`src/rtl/spi_xfer_ctrl_pkg.sv`:
```
// Shared state encoding and delay-counter sizing for the SPI transaction sequencer.
package spi_ctrl_pkg;

  typedef enum logic [2:0] {
    ST_IDLE,
    ST_CS_SETUP,
    ST_FETCH,
    ST_XFER,
    ST_GAP,
    ST_CS_HOLD,
    ST_CS_IDLE
  } spi_ctrl_state_t;

  function automatic int max_delay(input int a, input int b, input int c, input int d);
    int m;
    m = a;
    if (b > m) m = b;
    if (c > m) m = c;
    if (d > m) m = d;
    return m;
  endfunction

  // The counter is loaded with N-1, so it only has to hold values up to max-1.
  function automatic int dly_cnt_width(input int max_cycles);
    return (max_cycles <= 2) ? 1 : $clog2(max_cycles);
  endfunction

endpackage

```
`src/rtl/spi_xfer_ctrl_delay_cnt.sv`:
```
// Loadable down-counter shared by the setup, gap, hold and idle phases.
module spi_delay_cnt #(
  parameter int Width = 3
) (
  input  logic             clk_i,
  input  logic             rst_ni,
  input  logic             load_i,
  input  logic [Width-1:0] load_val_i,
  input  logic             en_i,
  output logic             done_o
);

  logic [Width-1:0] cnt_q;

  always_ff @(posedge clk_i or negedge rst_ni) begin
    if (!rst_ni) begin
      cnt_q <= '0;
    end else if (load_i) begin
      cnt_q <= load_val_i;
    end else if (en_i && (cnt_q != '0)) begin
      cnt_q <= cnt_q - Width'(1);
    end
  end

  assign done_o = (cnt_q == '0);

endmodule

```
`src/rtl/spi_xfer_ctrl.sv`:
```
// Sequences multi-byte SPI commands: chip-select timing plus one-byte-at-a-time
// hand-off to the spi_host byte engine.
module spi_xfer_ctrl
  import spi_ctrl_pkg::*;
#(
  parameter int NumCs         = 2,
  parameter int LenWidth      = 8,
  parameter int CsSetupCycles = 4,
  parameter int CsHoldCycles  = 4,
  parameter int CsIdleCycles  = 8,
  parameter int GapCycles     = 0,
  localparam int CsIdxWidth   = (NumCs > 1) ? $clog2(NumCs) : 1
) (
  input  logic                  clk_i,
  input  logic                  rst_ni,
  input  logic                  cmd_valid_i,
  output logic                  cmd_ready_o,
  input  logic [LenWidth-1:0]   cmd_len_i,
  input  logic [CsIdxWidth-1:0] cmd_cs_i,
  input  logic                  tx_valid_i,
  output logic                  tx_ready_o,
  input  logic [7:0]            tx_data_i,
  output logic                  rx_valid_o,
  output logic [7:0]            rx_data_o,
  output logic                  rx_last_o,
  output logic                  busy_o,
  output logic                  done_o,
  output logic [NumCs-1:0]      cs_no,
  output logic                  host_start_o,
  output logic [7:0]            host_tx_byte_o,
  input  logic [7:0]            host_rx_byte_i,
  input  logic                  host_byte_done_i
);

  localparam int MaxDly   = max_delay(CsSetupCycles, CsHoldCycles, CsIdleCycles, GapCycles);
  localparam int DlyWidth = dly_cnt_width(MaxDly);

  localparam logic [DlyWidth-1:0] SetupLoad = DlyWidth'(CsSetupCycles - 1);
  localparam logic [DlyWidth-1:0] HoldLoad  = DlyWidth'(CsHoldCycles - 1);
  localparam logic [DlyWidth-1:0] IdleLoad  = DlyWidth'(CsIdleCycles - 1);
  localparam logic [DlyWidth-1:0] GapLoad   = DlyWidth'((GapCycles > 0) ? GapCycles - 1 : 0);

  spi_ctrl_state_t      state_q;
  logic [LenWidth-1:0]  remaining_q;
  logic                 done_prev_q;
  logic                 done_rise;
  logic                 last_byte;
  logic [NumCs-1:0]     cs_sel_n;
  logic                 dly_load;
  logic [DlyWidth-1:0]  dly_val;
  logic                 dly_en;
  logic                 dly_done;

  assign cmd_ready_o = (state_q == ST_IDLE);
  assign tx_ready_o  = (state_q == ST_FETCH);
  assign done_rise   = host_byte_done_i && !done_prev_q;
  assign last_byte   = (remaining_q == '0);
  assign dly_en      = (state_q == ST_CS_SETUP) || (state_q == ST_GAP) ||
                       (state_q == ST_CS_HOLD)  || (state_q == ST_CS_IDLE);

  // Out-of-range indices leave every select high; the bytes still go out.
  always_comb begin
    cs_sel_n = '1;
    for (int i = 0; i < NumCs; i++) begin
      if (cmd_cs_i == CsIdxWidth'(i)) cs_sel_n[i] = 1'b0;
    end
  end

  // Each timed state is entered with the counter preloaded to N-1, giving N cycles.
  always_comb begin
    dly_load = 1'b0;
    dly_val  = '0;
    case (state_q)
      ST_IDLE: begin
        if (cmd_valid_i) begin
          dly_load = 1'b1;
          dly_val  = SetupLoad;
        end
      end
      ST_XFER: begin
        if (done_rise) begin
          if (last_byte) begin
            dly_load = 1'b1;
            dly_val  = HoldLoad;
          end else if (GapCycles > 0) begin
            dly_load = 1'b1;
            dly_val  = GapLoad;
          end
        end
      end
      ST_CS_HOLD: begin
        if (dly_done) begin
          dly_load = 1'b1;
          dly_val  = IdleLoad;
        end
      end
      default: ;
    endcase
  end

  spi_delay_cnt #(
    .Width (DlyWidth)
  ) u_delay_cnt (
    .clk_i      (clk_i),
    .rst_ni     (rst_ni),
    .load_i     (dly_load),
    .load_val_i (dly_val),
    .en_i       (dly_en),
    .done_o     (dly_done)
  );

  // Dropping host_start_o on the done edge keeps spi_host from relaunching the byte.
  always_ff @(posedge clk_i or negedge rst_ni) begin
    if (!rst_ni) begin
      state_q        <= ST_IDLE;
      remaining_q    <= '0;
      done_prev_q    <= 1'b0;
      cs_no          <= '1;
      host_start_o   <= 1'b0;
      host_tx_byte_o <= '0;
      rx_valid_o     <= 1'b0;
      rx_data_o      <= '0;
      rx_last_o      <= 1'b0;
      done_o         <= 1'b0;
      busy_o         <= 1'b0;
    end else begin
      done_prev_q <= host_byte_done_i;
      rx_valid_o  <= 1'b0;
      rx_last_o   <= 1'b0;
      done_o      <= 1'b0;
      case (state_q)
        ST_IDLE: begin
          if (cmd_valid_i) begin
            remaining_q <= cmd_len_i;
            cs_no       <= cs_sel_n;
            busy_o      <= 1'b1;
            state_q     <= ST_CS_SETUP;
          end
        end
        ST_CS_SETUP: begin
          if (dly_done) state_q <= ST_FETCH;
        end
        ST_FETCH: begin
          if (tx_valid_i) begin
            host_tx_byte_o <= tx_data_i;
            host_start_o   <= 1'b1;
            state_q        <= ST_XFER;
          end
        end
        ST_XFER: begin
          if (done_rise) begin
            rx_data_o    <= host_rx_byte_i;
            rx_valid_o   <= 1'b1;
            rx_last_o    <= last_byte;
            host_start_o <= 1'b0;
            if (last_byte) begin
              state_q <= ST_CS_HOLD;
            end else begin
              remaining_q <= remaining_q - LenWidth'(1);
              state_q     <= (GapCycles > 0) ? ST_GAP : ST_FETCH;
            end
          end
        end
        ST_GAP: begin
          if (dly_done) state_q <= ST_FETCH;
        end
        ST_CS_HOLD: begin
          if (dly_done) begin
            cs_no   <= '1;
            done_o  <= 1'b1;
            state_q <= ST_CS_IDLE;
          end
        end
        ST_CS_IDLE: begin
          if (dly_done) begin
            busy_o  <= 1'b0;
            state_q <= ST_IDLE;
          end
        end
        default: state_q <= ST_IDLE;
      endcase
    end
  end

endmodule

```
`config.mk`:
```
export PLATFORM = ihp-sg13g2
export DESIGN_NAME = spi_xfer_ctrl
export DESIGN_NICKNAME = d
export VERILOG_FILES = /design/src/rtl/spi_xfer_ctrl_pkg.sv /design/src/rtl/spi_xfer_ctrl_delay_cnt.sv /design/src/rtl/spi_xfer_ctrl.sv
export SDC_FILE = /design/constraint.sdc
export NUM_CORES = 1
export LEC_CHECK = 0
export BUFFER_PORTS_ARGS = -buffer_cell sg13g2_buf_1
export CAP_MARGIN = 40
export CORE_ASPECT_RATIO = 1.2
export CORE_MARGIN = 20
export CORE_UTILIZATION = 52
export DETAILED_ROUTE_END_ITERATION = 10
export GPL_ROUTABILITY_DRIVEN = 0
export GPL_TIMING_DRIVEN = 0
export PLACE_DENSITY = 0.81
export SLEW_MARGIN = 40
export SYNTH_ARGS = -nofsm -noshare
export SYNTH_HDL_FRONTEND = slang
export SYNTH_SLANG_ARGS = --single-unit
```
`constraint.sdc`:
```
create_clock -name clk_i -period 1.4 [get_ports clk_i]
set_input_delay 0.07 -clock clk_i [delete_from_list [all_inputs] [get_ports clk_i]]
set_output_delay 0.07 -clock clk_i [all_outputs]
set_load 0.01 [all_outputs]
```
==> results of run 1 <==
flip-flops by register name (all words and copies together), names as in the netlist, 2 cells and up:
| signal | flops |
|---|---|
| cs_no | 2 |
| host_tx_byte_o | 8 |
| remaining_q | 8 |
| rx_data_o | 8 |
| state_q | 3 |
| u_delay_cnt.cnt_q | 3 |
layer usage:
| metal | up-vias | routed length (um) | global-route usage | share of wire |
|---|---|---|---|---|
| Metal4 | 0 | 324 | 0.00344 | 0.051 |
| Metal1 | 797 | - | - | - |
| Metal3 | 49 | 2660 | 0.0886 | 0.42 |
| Metal2 | 687 | 3390 | 0.174 | 0.53 |
| Metal5 | - | 0 | 0 | 0 |
cell type report:
class / count / area [um^2] / share of cell area
clock buffer: 9 / 131 / 0.0328
multi-input combinational: 116 / 1230 / 0.309
buffer: 8 / 111 / 0.0278
timing repair buffer: 71 / 575 / 0.144
sequential: 38 / 1860 / 0.467
clock inverter: 2 / 10.9 / 0.00273
inverter: 12 / 65.3 / 0.0164
how the worst max path moves through the flow:
stage,from,end,slack (ns),cells after the start
2_1_floorplan,state_q[2],remaining_q[0],0.25,8
3_3_place_gp,state_q[1],state_q[2],0.08,5
3_5_place_dp,state_q[2],remaining_q[3],-0.13,11
4_1_cts,state_q[2],remaining_q[0],0.005,10
5_1_grt,state_q[1],state_q[2],0.004,6
6_report,state_q[2],remaining_q[0],0.08,10
layout by cell type (no fill, tap or decap), types with 2 or more instances in the layout:
cell type,n
a21oi_1,11
a22oi_1,4
buf_1,67
buf_2,4
buf_4,11
buf_8,5
dfrbpq_1,37
inv_1,14
mux2_1,17
nand2_1,14
nand2b_1,3
nand3_1,11
nand3b_1,3
nor2_1,8
nor2b_1,3
nor3_1,3
o21ai_1,21
or2_1,5
or3_1,3
or4_1,2
power by group through the flow:
stage / combinational (mW) / sequential [mW] / clock, mW
finish: 0.997 / 2.19 / 0.478
global route: 1.11 / 2.22 / 0.526
CTS: 0.991 / 2.19 / 0.492
detailed placement: 0.968 / 2.21 / 0
global placement: 0.930 / 2.19 / 0
floorplan: 0.584 / 2.22 / 0
cell families (layout without fill, tap and decap cells):
kind of cell,count (synthesis),in the layout,synth area share
AOI/OAI and AO/OA,38,38,0.111
buffers and inverters,20,102,0.0539
DFF,38,38,0.570
muxes,17,17,0.0945
and+or+nand+nor,61,61,0.171
timing repair:
| action | in CTS | in global routing |
|---|---|---|
| resized for setup | 4 | 5 |
| endpoints found under the setup margin | 13 | 17 |
| hold buffers | 1 | 0 |
| pin swaps | 0 | 2 |
| setup buffers | 1 | 4 |
| endpoints found under the hold margin | 1 | 0 |
metrics by stage:
step | power (mW) | std cells | cell area (um^2) | utilization
after global routing | 3.86 | 256 | 3990 | 0.666
after CTS | 3.67 | 252 | 3930 | 0.656
after floorplan | 2.81 | 174 | 3260 | -
after detailed placement | 3.17 | 239 | 3740 | 0.624
after global placement | 3.12 | 228 | 3660 | 0.611
final | 3.67 | 256 | 3990 | 0.666
==> flow_summary.yaml, run 1 <==
worst_setup_path:
  path_cells: "buf_8 -> buf_8 -> nand3b_1 -> buf_4 -> or2_1 -> o21ai_1 -> buf_4 -> buf_8 -> mux2_1 -> a21o_1"
  rrSetupSlack_ns: 0.08
  crit_buf_inv: 5
  crit_path_start_kind: "flip-flop"
  crit_type: "reg2reg"
  cp_max_fo: 8
  cp_slowest_stage_delay_ns: 0.19
  crit_family: "buffers and inverters"
  end_kind: "flip-flop"
  ff2ff_path_depth: 10
  regToRegStartpoint: "state_q[2]"
  crit_top_cell: "buf_8"
  cp.arrival_ns: 1.42
  critPathSlowestCell: "dfrbpq_2"
  cp_data_required_time_ns: 1.50
  reg2reg_to: "remaining_q[0]"
sta:
  worstMarginPinSlew_ns: 0.361
  hold_ws_ns: 0.0107
  rsz0062_at_grt: "no"
  fmaxAchievable_mhz: 760
  fin_tns_setup_ns: 0
  fin_crit_sh: 0.940
  slew_headroom: 0.856
  final-hold-violation-count: 0
  skew_ns: 0.00434
  period_needed_ns: 1.32
  drv_slew: 0
  setup_viol: 0
  fanout_violations: 0
  setup_slack_ns: 0.0846
cells_and_area:
  n_antenna_cell: 0
  syn_to_final_growth_pct: 22.1
  fin_nets: 286
  drive_above_1_share: 0.0938
  fillers: 301
clocking:
  cts_buffers: 9
  clkTransAtPathRegs_ns: 0.04
  h-tree-depth: 3
  cts_root_buffer: "buf_4"
  cts_buffer_depth: 2
  cts_sinks: 38
  clock_latency_ns: 0.22
  tritoncts: "done"
min_path:
  hold_end: "cs_no[0]"
  hp-class: "in2reg"
  min_from: "cmd_cs_i"
  hold_depth: 2
floorplan:
  io_pins: 55
  core_um2: 5990
  die-area_um2: 14200
  start_util: 0.545
  num_tap_cells: 0
  num_rows: 22
  die_w_um: 112
  die_h_um: 127
logic_synthesis:
  synth_area_um2: 3260
  synth_most_common_cell: "dfrbpq_1"
  yosys_warnings: 1
  synth.top_cells.by_area: "dfrbpq_1, mux2_1, o21ai_1"
  syn_nets: 204
  postSynthAreaPerCell_um2: 18.8
  synth_top_area_cell: "dfrbpq_1"
  synth_seq_cells: 38
  synth_top_flop_cell: "dfrbpq_1"
  synth.top_cells.by_count: "dfrbpq_1, o21ai_1, mux2_1, nand2_1, inv_1"
  ys_types: 27
  synth_top_cell_area_share: 0.570
  yosysSeqAreaShare: 0.570
  netlist_instances: 174
drt:
  drt_iter0_drc: 89
  drc: 0
  routed_wl_um: 6380
  viasPerCell: 5.99
  avgRoutedWirePerCell_um: 24.9
  ant_nets: 0
  dr.pass1.iters: 4
  vias: 1533
placement:
  dp_hpwl_um: 4860
  port_buffers: 54
  pre_cts_ws_ns: -0.131
global_routing:
  grt_pass1_wl_um: 9730
  antenna_found_initial: 0
  overflow: 0
  grt_max_degree: 9
  grt_usage: 0.0636
  grt_pass1_vias: 1484
status:
  status: "completed"
power_and_ir_drop:
  ir_worst_vdd_mv: 3.39
  p_int_mw: 2.74
  seq_power_share: 0.598
  power.density_nw_per_um2: 920
  combPwrFrac: 0.272
  p_switching_mw: 0.930
  p_clk_frac: 0.130
  switching_share: 0.254
  p_leak_nw: 148
flow_run:
  cap_viol_max_count: 0
Power figures use the tool's default switching activity.
==> run 2: changes to the inputs <==
==> constraint.sdc (replaced) <==
create_clock -name clk_i -period 1.3 [get_ports clk_i]
set_input_delay 0.065 -clock clk_i [delete_from_list [all_inputs] [get_ports clk_i]]
set_output_delay 0.065 -clock clk_i [all_outputs]
set_load 0.01 [all_outputs]
==> flow_summary.yaml, run 2 (synthesized netlist as in run 1, its figures left out) <==
status:
  status: "completed"
worst_setup_path:
  critPathSlowestCell: "dfrbpq_2"
  crit_buf_inv: 4
  crit_family: "buffers and inverters"
  crit_type: "reg2reg"
  cp_slowest_stage_delay_ns: 0.20
  cp_max_fo: 4
  end_kind: "flip-flop"
  cp.arrival_ns: 1.35
  cp_data_required_time_ns: 1.41
  crit_path_start_kind: "flip-flop"
  crit_top_cell: "buf_4"
  path_cells: "buf_16 -> nand3b_1 -> buf_4 -> or2_1 -> o21ai_1 -> buf_4 -> buf_8 -> mux2_1 -> a21o_1"
clocking:
  tritoncts: "done"
  h-tree-depth: 3
  clkTransAtPathRegs_ns: 0.04
  cts_sinks: 38
  cts_buffer_depth: 2
  clock_latency_ns: 0.22
  cts_buffers: 9
  cts_root_buffer: "buf_4"
placement:
  port_buffers: 54
  pre_cts_ws_ns: -0.231
  dpl_cell_area_um2: 3740
  dp_hpwl_um: 4860
sta:
  fanout_violations: 0
  period_needed_ns: 1.25
  fmaxAchievable_mhz: 802
  rsz0062_at_grt: "yes"
  fin_crit_sh: 0.959
  setup_slack_ns: 0.0536
  slew_headroom: 0.909
  drv_slew: 0
  worstMarginPinSlew_ns: 0.228
  final-hold-violation-count: 0
  skew_ns: 0.00361
  setup_viol: 0
drt:
  routed_wl_um: 6450
  vias: 1520
  ant_nets: 0
  dr.pass1.iters: 4
  viasPerCell: 5.87
  avgRoutedWirePerCell_um: 24.9
  drc: 0
  drt_iter0_drc: 100
cells_and_area:
  final_common_cell: "buf_1"
  final_cell_area_um2: 4040
  syn_to_final_growth_pct: 23.8
  n_antenna_cell: 0
  largestRegisters: "host_tx_byte_o x8, remaining_q x8, rx_data_o x8"
  drive_above_1_share: 0.112
  fin_nets: 289
  layout_common_cells: "buf_1, dfrbpq_1, o21ai_1"
floorplan:
  core_um2: 5990
  die-area_um2: 14200
  die_w_um: 112
  num_rows: 22
  start_util: 0.545
  io_pins: 55
  die_h_um: 127
  num_tap_cells: 0
power_and_ir_drop:
  p_leak_nw: 146
  power.density_nw_per_um2: 984
  ir_worst_vdd_mv: 5.94
flow_run:
  cap_viol_max_count: 0
global_routing:
  grt_pass1_wl_um: 9870
  grt_pass1_vias: 1512
  antenna_found_initial: 0
  grt_max_degree: 9
  grt_usage: 0.0645
  overflow: 0
min_path:
  hp-class: "in2reg"
-- run 2: where the power goes --
group	internal, mW	total [mW]	switching (mW)
clock network	0.258	0.515	0.257
registers	2.17	2.37	0.195
logic	0.534	1.09	0.558
-- run 2: final timing paths --
path	to	cells after the start	start	slack (ns)
worst max-delay path	remaining_q[0]	9	state_q[2]	0.05
worst min-delay path	rx_data_o[5]	2	host_rx_byte_i[5]	0.03
worst max register to register	remaining_q[0]	9	state_q[2]	0.05
worst min register to register	host_start_o	2	host_start_o	0.29
max in group asynchronous	rx_last_o	4	rst_ni	0.57
min in group asynchronous	state_q[2]	2	rst_ni	0.17
-- run 2: metrics by stage --
stage | std cells | TNS (ns) | util | power, mW | hold WS [ns]
after CTS | 255 | 0 | 0.665 | 3.97 | 0.0222
final | 259 | 0 | 0.675 | 3.98 | 0.0322
after floorplan | 174 | 0 | - | 3.02 | 0.0972
after global placement | 228 | -0.0176 | 0.611 | 3.36 | 0.166
after detailed placement | 239 | -2.18 | 0.624 | 3.42 | 0.168
after global routing | 259 | -0.0286 | 0.675 | 4.18 | 0.0108
-- run 2: area by class of cell --
type	count	area (um^2)
fill	297	1950
timing repair buffer	75	639
inverter	12	65.3
clock buffer	9	131
clock inverter	2	10.9
buffer	7	87.1
sequential	38	1870
multi-input combinational	116	1240
-- run 2: what timing repair did --
action	4_1_cts	5_1_grt
resized for setup	8	8
endpoints found under the setup margin	24	24
hold buffers	2	0
cloned	0	0
setup buffers	4	4
pin swaps	1	2
endpoints found under the hold margin	2	0
-- run 2: routing by layer --
metal | track usage | routed length [um] | share of wire
Metal2 | 0.177 | 3540 | 0.55
Metal3 | 0.0897 | 2680 | 0.42
Metal4 | 0.00344 | 228 | 0.035
Metal5 | 0 | 0 | 0
